`config.mk`:
```
export PLATFORM = asap7
export DESIGN_NAME = ma_unit
export DESIGN_NICKNAME = d
export VERILOG_FILES = /design/src/rtl/ma_unit.sv
export SDC_FILE = /design/constraint.sdc
export NUM_CORES = 1
export LEC_CHECK = 0
export ABC_AREA = 1
export BUFFER_PORTS_ARGS = -buffer_cell BUFx2_ASAP7_75t_R
export CORE_MARGIN = 1
export CORE_UTILIZATION = 45
export CORNER = TC
export CTS_CLUSTER_SIZE = 12
export DETAILED_ROUTE_END_ITERATION = 10
export PLACE_DENSITY_LB_ADDON = 0.08
export SLEW_MARGIN = 0
export SYNTH_ARGS = -nofsm -noshare
export SYNTH_HDL_FRONTEND = slang
export SYNTH_SLANG_ARGS = --single-unit
```
`constraint.sdc`:
```
# times in ps, capacitances in fF
create_clock -name clk -period 240 [get_ports clk]
set_input_delay 36 -clock clk [delete_from_list [all_inputs] [get_ports clk]]
set_output_delay 36 -clock clk [all_outputs]
set_load 5 [all_outputs]
```
`src/rtl/ma_unit.sv`:
```
// ma_unit: multi-cycle memory-access stage with request/ready handshake,
// timeout abort and misaligned/illegal access detection.
module ma_unit #(
  parameter int TIMEOUT = 16
) (
  input  logic        clk,
  input  logic        reset,
  input  logic        in_valid,
  input  logic        isLd,
  input  logic        isSt,
  input  logic [31:0] aluResult,
  input  logic [31:0] op2,
  output logic        stall,
  output logic [31:0] ldResult,
  output logic        done,
  output logic        err,
  output logic        mem_req,
  output logic        mem_we,
  output logic [31:0] mem_addr,
  output logic [31:0] mem_wdata,
  input  logic        mem_ready,
  input  logic [31:0] mem_rdata
);
  typedef enum logic [1:0] {IDLE, REQ, DONE, ERR} state_t;
  state_t state;
  logic [7:0] cnt;
  logic go;
  assign go = in_valid & (isLd | isSt);
  assign stall = ((state == IDLE) & go) | (state == REQ);
  always_ff @(posedge clk) begin
    if (!reset) begin
      state     <= IDLE;
      mem_req   <= 1'b0;
      mem_we    <= 1'b0;
      mem_addr  <= '0;
      mem_wdata <= '0;
      ldResult  <= '0;
      done      <= 1'b0;
      err       <= 1'b0;
      cnt       <= '0;
    end else begin
      done <= 1'b0;
      err  <= 1'b0;
      case (state)
        IDLE: if (go) begin
          if ((isLd & isSt) | (|aluResult[1:0])) begin
            state <= ERR;
            err   <= 1'b1;
          end else begin
            state     <= REQ;
            mem_req   <= 1'b1;
            mem_we    <= isSt;
            mem_addr  <= aluResult;
            mem_wdata <= op2;
            cnt       <= '0;
          end
        end
        REQ: if (mem_ready) begin
          mem_req <= 1'b0;
          done    <= 1'b1;
          state   <= DONE;
          if (!mem_we) ldResult <= mem_rdata;
        end else if (cnt == 8'(TIMEOUT - 1)) begin
          // memory never answered: abandon the request
          mem_req <= 1'b0;
          err     <= 1'b1;
          state   <= ERR;
        end else begin
          cnt <= cnt + 8'd1;
        end
        default: state <= IDLE;
      endcase
    end
  end
endmodule

```
# [Word-level counts from Yosys, hierarchy flattened]
# Index checks and enable logic that the tools add are counted.
[totals] out_inout_bits=101 elab_cells=55 ff_bits=110 inputBits=102
[classes] bitwise_logic=8 addsub=1 n_mux=21 n_reduce_logical=9 n_eq_ne=7
[ops] op="2-to-1 mux 8 bit" n=4
[ops] op="case mux 8 bit (2 select lines)" n=1
[ops] op="2-to-1 mux 1 bit" n=9
[ops] op="adder 8 x 1 -> 8 bit, second input constant" n=1
[ops] op="== test 8 x 4 -> 1 bit, second input constant" n=1
[ops] op="2-to-1 mux 2 bit" n=4
[ops] op="inequality test 2 bit, second input constant" n=4
[ops] op="AND reduction 3 bit" n=2
[ops] op="AND reduction 5 bit" n=1
[ops] op="case mux 1 bit (2 select lines)" n=2
[ops] op="case mux 2 bit (2 select lines)" n=1
[ops] op="AND reduction 2 bit" n=2
[ops] op="AND reduction 4 bit" n=1
[ops] op="AND 1 bit" n=3
[ops] op="inequality test 3 x 2 -> 1 bit, second input constant" n=1
[ops] op="OR 1 bit" n=3
[ops] op="== test 2 x 1 -> 1 bit, second input constant" n=1
[ops] op="logical NOT 2 bit" n=1
[ops] op="NOT 1 bit" n=2
[ops] op="nonzero test 2 bit" n=1
[ops] op="OR reduction 2 bit" n=1

# [Longest topological paths before layout]
# Gate-level depths: netlist of run 1.
[logic_depth] depth_word=5 ltp_mapped=9 ltp_nobuf=9

# [Worst setup path before layout of run 1]
# No wires, ideal clock.
[synth_timing] path_type="reg-to-reg" from="reg cnt[0]" to="reg cnt[4]" required_ps=219.6 stages_incl_launch_ff=8 t_arrival_ps=220.4 setup_ps=20.4 setup_slack_ps=-0.9 synth_period_minus_slack_ps=240.9 cell_sequence="DFFHQNx1 > NOR2x2 > AND2x2 > NAND2x1 > OAI21x1 > NOR2x2 > NOR2x1 > NOR2x1"
[synth_via] elab_chain_cells=4 word_cells_on_any_way=7
[synth_rtl] element="from (decl)" line="26" text="logic [7:0] cnt;"
[synth_rtl] element="from (signal assigned)" line="69" text="cnt <= cnt + 8'd1;"
[synth_rtl] element="adder 8 x 1 -> 8 bit" line="69"
[synth_rtl] element="2-to-1 mux 8 bit" line="63" text="end else if (cnt == 8'(TIMEOUT - 1)) begin"
[synth_rtl] element="2-to-1 mux 8 bit" line="58" text="REQ: if (mem_ready) begin"
[synth_rtl] element="case mux 8 bit (2 select lines)" line="44" text="case (state)"
# Parallel ways exist; a longest one is shown, timed or not. The select of a mux whose other input is x is not followed.
# A chain may end at the register's enable or synchronous reset.

# [Worst setup path after layout of run 1]
[layout_timing] from="reg state[1]" to="reg mem_addr[6]"
[layout_via] elab_chain_cells=2
[layout_rtl] element="from (decl)" line="25" text="state_t state;"
[layout_rtl] element="from (signal assigned)" line="32" text="state <= IDLE;"
[layout_rtl] element="from (signal assigned)" line="47" text="state <= ERR;"
[layout_rtl] element="from (signal assigned)" line="50" text="state <= REQ;"
[layout_rtl] element="logical NOT 2 bit" line="44"
[layout_rtl] element="AND reduction 3 bit (no line)"
[layout_rtl] element="to (signal assigned)" line="53" text="mem_addr <= aluResult;"
[layout_rtl] element="to (decl)" line="19" text="output logic [31:0] mem_addr,"
# Every way passes these cells.

==> results by group, run 1 <==
Run status
  • Result of the run: complete, but fails checks
  • Violations in the final reports: setup timing

Floorplan
  • Total die area: about 210 sq um
  • Starting density of the core: 0.459
  • Core area: 156 sq um
  • Die Width: approximately 15 um
  • I/O pin count: just over 200
  • Height of the die: 14.6 um
  • Standard-cell row count: between 40 and 50

Placement
  • GPL Wtd Cong: between 0.5 and 0.6
  • Port bufs: between 200 and 250
  • Sum of net half-perimeters after detailed placement: roughly 1100 um
  • Instance area after placement: about 88 sq um

Pwr
  • Pwr Total: between 1 and 1.5 mW
  • Highest ir drop seen on vdd: about 3.4 mV
  • Power density over the cells: around 11,000 mW/mm^2
  • P_leak: approximately 120 nW
  • Cell Int Power: 0.818 mW
  • Clock network fraction of total power: 0.228
  • Fraction of power spent switching nets: 0.296
  • Switching power: ~0.34 mW
  • Portion of total power attributed to sequential cells: 0.512
  • Logic gate share of total power: 0.260

Finish
  • Final net count: around 1,000
  • Diodes inserted: 0
  • Area of all placed cells without fillers: ~110 sq um
  • Share of post-route cells with drive strength above 1: 0.555
  • Most common library cell in the layout ignoring fill and taps: BUFx2
  • Final core utilization: 0.677
  • Area added between synthesis and finish: 47.5%
  • Commonest cells after routing, fill and taps aside: 289 x BUFx2, 143 x INVx1, 110 x DFFHQNx1, 77 x AOI21x1, 67 x OA21x2

Detailed routing
  • Wire per inst: ~1.7 um
  • Number of vias per cell: a little under 6
  • Total number of vias: about 6,000
  • Total wire length: ~1800 um
  • Post-route ant nets: 0
  • Initial DRT Pass Iterations: 3
  • Detailed router's first-iteration violation count: 84
  • Drc violations: 0

Global routing
  • First-pass GRT wire length: about 2600 um
  • Total congestion overflow: 0
  • Via count of the first global-routing pass: between 5,000 and 6,000
  • GRT Total Usage: 0.0956
  • Pin count of the biggest net entering global routing: between 40 and 50

Timing
  • Period utilization: 1.12
  • Setup repair after global routing missed its margin: yes
  • Min setup slack post-route: -29.9 ps
  • Fin. Hold Viols: 0
  • Setup skew after layout: around 4.3 ps
  • # setup viols final: approximately 100
  • Minimum clock period: ~270 ps
  • Worst relative slew slack: 0.719
  • Worst hold margin: around 4.1 ps
  • Slew at the pin with the worst max-slew slack: 89.8 ps
  • Final Slew Violations: 0
  • Fmax: 3700 MHz

Logic synthesis
  • Sequential cell area fraction in the yosys report: 0.449
  • Seq cells post-synth: 110
  • Cell variety after synth: 23
  • Syn nets: approximately 670
  • Warnings from Yosys: 1
  • Count of mapped cells out of synthesis: about 570
  • Synthesized area per cell: roughly 0.13 sq um
  • Area of the mapped netlist: 71.4 sq um

Clocking
  • Number of clock buffers inserted by TritonCTS: 9
  • Clk Tree Root Cell: BUFx4
  • Clk pin slew, worst setup/hold paths: approximately 32 ps
  • Clock latency at the later pin of the worst-skew pair: around 66 ps
  • Clock buffer depth: 2
  • Number of sinks handled by clock tree synthesis: 110
  • CTS tree: built
  • H-tree depth: 3

Worst hold path
  • Startpoint of the lowest-slack hold path: op2[4]
  • Hold/Removal Path Class: input pin to register

Run
  • Number of violations of the max-capacitance limit: 0

Worst setup path
  • Largest driver fanout on the critical path: 5
  • Endpoint kind of the worst setup timing path: register
  • Data arrival time at the worst-slack endpoint: roughly 330 ps
  • Startpoint type of the worst setup path: register
  • Type of the worst setup path: register to register
  • Launch point of the worst reg-to-reg path: state[1]
  • Launch point of the critical path: state[1]
  • Data required time of the worst path: ~300 ps
==> timing repair <==
| item | in CTS | in global routing |
|---|---|---|
| pin swaps | 7 | 15 |
| resized for setup | 44 | 43 |
| cloned | 14 | 7 |
| hold endpoints to repair | 64 | 22 |
| endpoints found under the setup margin | 67 | 105 |
| setup buffers | 17 | 15 |
| hold buffers | 64 | 22 |
==> critical path: stages, from the launching register on <==
cell	delay (ps)
DFFHQNx1	71
NAND2x1	18
BUFx3	24
OR3x2	42
BUFx3	23
BUFx6f	21
BUFx12f	21
AOI21x1	12
OA21x2	24
==> registers in the layout, summed over array words and instances, names as in the netlist <==
name	cells
ldResult	32
mem_addr	32
mem_wdata	32
cnt	8
state	2
done	1
err	1
mem_req	1
mem_we	1
==> layout make-up <==
type,instances,area [sq um]
Fill cell,798,50.3
Clock buffer,12,1.18
Tap cell,92,2.68
Clock inverter,3,0.248
Timing Repair Buffer,363,32.5
Inverter,147,6.56
Sequential cell,110,32.1
Multi-Input combinational cell,278,30.0
==> routing by layer <==
layer / part of all wire / routed length [um] / track usage
M2: 0.39 / 691 / 0.211
M3: 0.44 / 779 / 0.178
M6: 0 / 0 / 0
M7: 0 / 0 / 0
M5: 0.062 / 108 / 0.0444
M4: 0.10 / 175 / 0.0372
==> kinds of logic (layout without fill, tap and decap cells) <==
group                  count (synthesis)  count (layout)  synth area share
AND/OR/NAND/NOR                       90              90             0.118
AO/OA/AOI/OAI                        188             188             0.292
flip-flops                           110             110             0.449
buffers and inverters                179             525             0.141
==> cells in the mapped netlist, drive strengths merged <==
cell    number  share of area
OA21        67          0.096
NAND2       52          0.065
INV        147          0.091
BUF         32          0.049
DFFHQN     110           0.45
OA211       33          0.054
AO21         4         0.0049
AND2         6         0.0074
NOR3         1         0.0022
OR3          1         0.0012
NOR2        23          0.032
AND3         6         0.0074
NAND3        1         0.0022
AOI21       77           0.13
OAI21        7          0.011
==> power groups by stage <==
stage	Sequential [mW]	Combinational [mW]	Clock, mW
2_1_floorplan	0.618	0.163	0
3_5_place_dp	0.620	0.231	0
6_report	0.595	0.302	0.265
3_3_place_gp	0.619	0.230	0
4_1_cts	0.596	0.275	0.269
5_1_grt	0.597	0.314	0.284
==> metrics by stage <==
| step | worst slack, ps | setup TNS [ps] | std cells |
|---|---|---|---|
| finish | -29.9 | -2075 | 1005 |
| global route | -38.4 | -2908 | 1005 |
| CTS | -27.9 | -1459 | 966 |
| floorplan | 0.159 | 0 | 567 |
| detailed placement | -5.82 | -224 | 856 |
| global placement | -5.13 | -114 | 856 |
==> final timing paths <==
kind | to | slack [ps] | depth (start not counted)
setup reg to reg | mem_addr[6] | -30 | 8
setup / recovery | mem_addr[6] | -30 | 8
hold / removal | mem_wdata[4] | 4 | 3
hold reg to reg | mem_addr[0] | 61 | 2
(Power assumes the default switching activity.)
==> run 2, diff against run 1 <==
--- a/config.mk
+++ b/config.mk
@@ -12,8 +12,10 @@
 export CORNER = TC
 export CTS_CLUSTER_SIZE = 12
 export DETAILED_ROUTE_END_ITERATION = 10
+export HOLD_SLACK_MARGIN = 12.0
 export PLACE_DENSITY_LB_ADDON = 0.08
 export SLEW_MARGIN = 0
 export SYNTH_ARGS = -nofsm -noshare
 export SYNTH_HDL_FRONTEND = slang
 export SYNTH_SLANG_ARGS = --single-unit
+export TNS_END_PERCENT = 10
==> constraint.sdc (replaced) <==
# times in ps, capacitances in fF
create_clock -name clk -period 240 [get_ports clk]
set_input_delay 24 -clock clk [delete_from_list [all_inputs] [get_ports clk]]
set_output_delay 24 -clock clk [all_outputs]
set_load 5 [all_outputs]
==> results by group, run 2 (synthesis gave the netlist of run 1 again) <==
Detailed routing
  • Detailed router's first-iteration violation count: 123 (+46%)
  • Wire per inst: 1.64 um (-6.0%)
  • M3 routed wirelength: 876 um (+12%)
  • Post-route ant nets: 0 (unchanged)
  • Routed wire length on M4: 210 um (+20%)
  • Total wire length: 1820 um (+3.5%)
  • Number of vias per cell: 5.81 (-2.1%)
  • Drc violations: 0 (unchanged)
  • Total number of vias: 6,429 (+7.8%)
  • M2 Routed Length: 628 um (-9.1%)
  • Initial DRT Pass Iterations: 4 (+1)

Timing
  • Fin. Hold Viols: 0 (unchanged)
  • Slew at the pin with the worst max-slew slack: 94.0 ps (+4.18 ps)
  • Worst relative slew slack: 0.706 (-0.0131)
  • Period utilization: 1.06 (-0.0606)
  • Setup skew after layout: 4.38 ps (+0.113 ps)
  • Min setup slack post-route: -15.4 ps (+14.6 ps)
  • Post-route setup TNS: -171 ps (+1904 ps)
  • Minimum clock period: 255 ps (-14.6 ps)
  • Final Slew Violations: 0 (unchanged)
  • # setup viols final: 55 (-47%)
  • Setup repair after global routing missed its margin: yes
  • Fmax: 3920 MHz (+5.7%)

Placement
  • Sum of net half-perimeters after detailed placement: 1150 um (+1.1%)
  • GPL Wtd Cong: 0.561 (-0.85%)
  • Port bufs: 202 (unchanged)
  • Instance area after placement: 87.9 sq um (-0.56%)

Clocking
  • Clock latency at the later pin of the worst-skew pair: 68 ps (+2 ps)
  • H-tree depth: 3 (unchanged)
  • Clk Tree Root Cell: BUFx4
  • Clk pin slew, worst setup/hold paths: 32 ps (about the same)
  • Number of sinks handled by clock tree synthesis: 110 (unchanged)
  • Clock buffer depth: 2 (unchanged)
  • Number of clock buffers inserted by TritonCTS: 9 (unchanged)
  • CTS tree: built

Floorplan
  • Die Width: 14.6 um (unchanged)
  • Height of the die: 14.6 um (unchanged)
  • Core area: 156 sq um (unchanged)
  • Standard-cell row count: 46 (unchanged)
  • Total die area: 213 sq um (unchanged)
  • I/O pin count: 203 (unchanged)
  • Starting density of the core: 0.459 (unchanged)

Worst setup path
  • Slowest-stage cell, CP: DFFHQNx1
  • Largest driver fanout on the critical path: 4 (-1)
  • Crit path cell chain: NAND2x1, INVx1, AO21x1, BUFx3
  • Highest cell delay on the worst timing path: 70 ps (about the same)
  • Data required time of the worst path: 216 ps (-80 ps)
  • Startpoint type of the worst setup path: register
  • Endpoint kind of the worst setup timing path: primary output
  • Type of the worst setup path: register to primary output
  • Data arrival time at the worst-slack endpoint: 231 ps (-94 ps)

Finish
  • Most common library cell in the layout ignoring fill and taps: BUFx2
  • Final net count: 1,112 (+10%)
  • Area added between synthesis and finish: 52.3%
  • Share of post-route cells with drive strength above 1: 0.590 (+0.0348)
  • Area of all placed cells without fillers: 109 sq um (+3.3%)
  • Commonest cells after routing, fill and taps aside: 428 x BUFx2, 143 x INVx1, 110 x DFFHQNx1, 77 x AOI21x1, 67 x OA21x2
  • Biggest registers after layout: ldResult: 32 flops, mem_addr: 32 flops, mem_wdata: 32 flops
  • Diodes inserted: 0 (unchanged)
  • Final core utilization: 0.699 (+0.0221)

Global routing
  • First-pass GRT wire length: 2740 um (+4.5%)
  • Via count of the first global-routing pass: 6,251 (+9.6%)
  • Pin count of the biggest net entering global routing: 47 (+15%)
  • GRT Total Usage: 0.0990 (+0.00341)
  • Total congestion overflow: 0 (unchanged)

Pwr
  • Highest ir drop seen on vdd: 4.01 mV (+17%)
  • Power density over the cells: 11,700 mW/mm^2 (+5.9%)
  • Pwr Total: 1.27 mW (+9.4%)
  • P_leak: 109 nW (-7.3%)

Run
  • Number of violations of the max-capacitance limit: 0 (unchanged)

Worst hold path
  • Hold/Removal Path Class: input pin to register

Run status
  • Violations in the final reports: setup timing
  • Result of the run: complete, but fails checks
## run 2: stage by stage
stage / setup WS, ps / hold WS (ps) / std cells
4_1_cts: -17.9 / 5.55 / 1051
6_report: -15.4 / 17.2 / 1107
3_5_place_dp: -8.43 / 51.5 / 853
5_1_grt: -26.5 / 13.6 / 1107
3_3_place_gp: -5.25 / 51.3 / 853
2_1_floorplan: -0.0347 / 26.6 / 567
## run 2: report_power, final
group | internal [mW] | total [mW] | switching (mW)
sequential | 0.579 | 0.595 | 0.0161
clock | 0.184 | 0.373 | 0.189
combinational | 0.150 | 0.304 | 0.154
total | 0.912 | 1.27 | 0.359
## run 2: worst paths after layout
kind	startpoint	end	slack (ps)	cells after the start
worst max-delay path	state[1]	stall	-15	4
worst min-delay path	mem_rdata[9]	ldResult[9]	17	5
worst max register to register	state[1]	cnt[4]	-10	8
worst min register to register	mem_addr[0]	mem_addr[0]	60	2
## run 2: timing repair
item / in CTS / in global routing
endpoints found under the setup margin: 46 / 104
setup buffers: 4 / 3
pin swaps: 8 / 2
endpoints found under the hold margin: 103 / 51
hold buffers: 176 / 51
cloned: 2 / 2
gates resized for setup: 9 / 7
## run 2: cell type report
| class | count | area (sq um) |
|---|---|---|
| clock buffers | 13 | 2.11 |
| inverters | 147 | 6.55 |
| repair buffers | 464 | 35.5 |
| clock inverters | 3 | 0.510 |
| multi-input cells | 278 | 29.3 |
| fillers | 740 | 46.9 |
| well taps | 92 | 2.68 |
| flip-flops and latches | 110 | 32.1 |
## run 2: routing by layer
| metal | part of all wire | GRT usage |
|---|---|---|
| M7 | 0 | 0 |
| M6 | 0 | 0 |
| M5 | 0.056 | 0.0413 |
| M4 | 0.12 | 0.0452 |
| M3 | 0.48 | 0.198 |
| M2 | 0.35 | 0.200 |
## run 2: critical path, delay by kind of cell, from the launching register on
kind	cells	cell delay, ps
and+or+nand+nor	1	31
buffers and inverters	2	40
DFF	1	70
AOI/OAI and AO/OA	1	23
==> run 3, diff against run 2 <==
==> constraint.sdc (replaced) <==
# times in ps, capacitances in fF
create_clock -name clk -period 240 [get_ports clk]
set_input_delay 24 -clock clk [delete_from_list [all_inputs] [get_ports clk]]
set_output_delay 24 -clock clk [all_outputs]
set_load 10 [all_outputs]
==> results by group, run 3 (synthesis gave the netlist of run 1 again) <==
Worst hold path
  • Startpoint of the lowest-slack hold path: mem_rdata[9]
  • Hold/Removal Path Class: input pin to register

Timing
  • Worst hold margin: 17.2 ps (unchanged)
  • Final Slew Violations: 0 (unchanged)
  • Minimum clock period: 258 ps (+2.68 ps)
  • Slew at the pin with the worst max-slew slack: 94.0 ps (unchanged)
  • Post-route setup TNS: -173 ps (-2.49 ps)
  • Setup repair after global routing missed its margin: yes
  • # setup viols final: 55 (unchanged)
  • Min setup slack post-route: -18.1 ps (-2.68 ps)
  • Worst relative slew slack: 0.706 (unchanged)
  • Fin. Hold Viols: 0 (unchanged)
  • Period utilization: 1.08 (+0.0112)
  • Setup skew after layout: 4.38 ps (unchanged)
  • Fmax: 3880 MHz (-1.0%)

Floorplan
  • Standard-cell row count: 46 (unchanged)
  • Die Width: 14.6 um (unchanged)
  • I/O pin count: 203 (unchanged)
  • Starting density of the core: 0.459 (unchanged)
  • Total die area: 213 sq um (unchanged)
  • Core area: 156 sq um (unchanged)
  • Height of the die: 14.6 um (unchanged)

Worst setup path
  • Startpoint type of the worst setup path: register
  • Data required time of the worst path: 216 ps (about the same)
  • Largest driver fanout on the critical path: 4 (unchanged)
  • Top cell family by delay on the critical path: flip-flops
  • Launch point of the worst reg-to-reg path: state[1]
  • Buf+Inv Stages, Crit Path: 2 (unchanged)
  • Data arrival time at the worst-slack endpoint: 234 ps (+3 ps)
  • Endpoint kind of the worst setup timing path: primary output
  • Highest cell delay on the worst timing path: 70 ps (about the same)
  • Slowest-stage cell, CP: DFFHQNx1
  • Launch point of the critical path: state[1]
  • Crit path cell chain: NAND2x1, INVx1, AO21x1, BUFx6f
  • Type of the worst setup path: register to primary output

Finish
  • Biggest registers after layout: ldResult: 32 flops, mem_addr: 32 flops, mem_wdata: 32 flops
  • Diodes inserted: 0 (unchanged)
  • Area added between synthesis and finish: 52.4% (about the same)
  • Most common library cell in the layout ignoring fill and taps: BUFx2
  • Share of post-route cells with drive strength above 1: 0.590 (unchanged)
  • Layout Cells excl Fill: 1,107 (unchanged)
  • Commonest cells after routing, fill and taps aside: 428 x BUFx2, 143 x INVx1, 110 x DFFHQNx1, 77 x AOI21x1, 67 x OA21x2
  • Final core utilization: 0.699 (about the same)
  • Final net count: 1,112 (unchanged)
  • Area of all placed cells without fillers: 109 sq um (about the same)

Placement
  • Sum of net half-perimeters after detailed placement: 1150 um (unchanged)
  • GPL Wtd Cong: 0.561 (unchanged)
  • Instance area after placement: 87.9 sq um (unchanged)
  • Cell count after placement: 853 (unchanged)
  • Port bufs: 202 (unchanged)
  • Post-placement setup slack: -8.43 ps (unchanged)

Pwr
  • Portion of total power attributed to sequential cells: 0.451 (-0.017)
  • Highest ir drop seen on vdd: 4.05 mV (+1.1%)
  • Fraction of power spent switching nets: 0.308 (+0.0250)
  • Switching power: 0.406 mW (+13%)
  • Cell Int Power: 0.913 mW (+0.13%)
  • Pwr Total: 1.32 mW (+3.8%)
  • Power density over the cells: 12,100 mW/mm^2 (+3.7%)
  • Logic gate share of total power: 0.266 (+0.027)
  • P_leak: 109 nW (+0.10%)
  • Clock network fraction of total power: 0.282 (-0.011)

Detailed routing
  • Initial DRT Pass Iterations: 4 (unchanged)
  • Post-route ant nets: 0 (unchanged)
  • Drc violations: 0 (unchanged)
  • Number of vias per cell: 5.81 (about the same)
  • Total wire length: 1820 um (about the same)
  • Routed wire length on M4: 210 um (unchanged)
  • Total number of vias: 6,428 (-0.016%)
  • M3 routed wirelength: 875 um (-0.11%)
  • M2 Routed Length: 628 um (unchanged)
  • Detailed router's first-iteration violation count: 123 (unchanged)
  • Wire per inst: 1.64 um (about the same)

Clocking
  • H-tree depth: 3 (unchanged)
  • Number of sinks handled by clock tree synthesis: 110 (unchanged)
  • Clock latency at the later pin of the worst-skew pair: 68 ps (about the same)
  • Clock buffer depth: 2 (unchanged)
  • Clk pin slew, worst setup/hold paths: 32 ps (about the same)
  • CTS tree: built
  • Number of clock buffers inserted by TritonCTS: 9 (unchanged)
  • Clk Tree Root Cell: BUFx4

Run status
  • Violations in the final reports: setup timing
  • Result of the run: complete, but fails checks

Run
  • Number of violations of the max-capacitance limit: 0 (unchanged)

Global routing
  • GRT Total Usage: 0.0990 (unchanged)
  • Pin count of the biggest net entering global routing: 47 (unchanged)
  • Total congestion overflow: 0 (unchanged)
  • Via count of the first global-routing pass: 6,251 (unchanged)
  • First-pass GRT wire length: 2740 um (unchanged)
run 3: changes by cell type in the layout (fill, tap and decap cells not counted):
cell,before,now
BUFx3,24,23
BUFx6f,6,7
run 3: layer usage:
| metal | GRT usage | share of wire | up-vias |
|---|---|---|---|
| M1 | - | - | 2641 |
| M2 | 0.200 | 0.35 | 3252 |
| M3 | 0.198 | 0.48 | 408 |
| M4 | 0.0452 | 0.12 | 127 |
| M5 | 0.0413 | 0.056 | 0 |
| M6 | 0 | 0 | 0 |
| M7 | 0 | 0 | - |
run 3: worst register-to-register path: stages, from the launching register on:
cell,delay (ps)
DFFHQNx1,70
NAND2x1,31
BUFx3,24
AOI21x1,15
INVx1,18
OAI21x1,17
NOR2x2,28
NOR2x1,21
NOR2x1,13
run 3: cell type report:
cell class | instances | area, sq um
Fill cell | 739 | 46.8
Timing Repair Buffer | 464 | 35.5
Sequential cell | 110 | 32.1
Multi-Input combinational cell | 278 | 29.3
Inverter | 147 | 6.55
Tap cell | 92 | 2.68
Clock buffer | 13 | 2.11
Clock inverter | 3 | 0.510
run 3: what timing repair did:
item / 4_1_cts / 5_1_grt
gates resized for setup: 11 / 7
endpoints found under the setup margin: 46 / 104
setup buffers: 4 / 3
gates cloned: 2 / 2
pin swaps: 8 / 2
hold endpoints to repair: 103 / 51
hold buffers: 176 / 51
run 3: final timing paths:
path | endpoint | slack (ps) | cells after the start
max reg2reg | cnt[4] | -10 | 8
max | stall | -18 | 4
min | ldResult[9] | 17 | 5
min reg2reg | mem_addr[0] | 60 | 2
run 3: power groups by stage:
stage | clock network, mW | logic, mW | registers (mW)
after floorplan | 0 | 0.210 | 0.618
after global placement | 0 | 0.274 | 0.619
after detailed placement | 0 | 0.275 | 0.620
after CTS | 0.378 | 0.331 | 0.595
after global routing | 0.393 | 0.365 | 0.597
final | 0.373 | 0.351 | 0.595
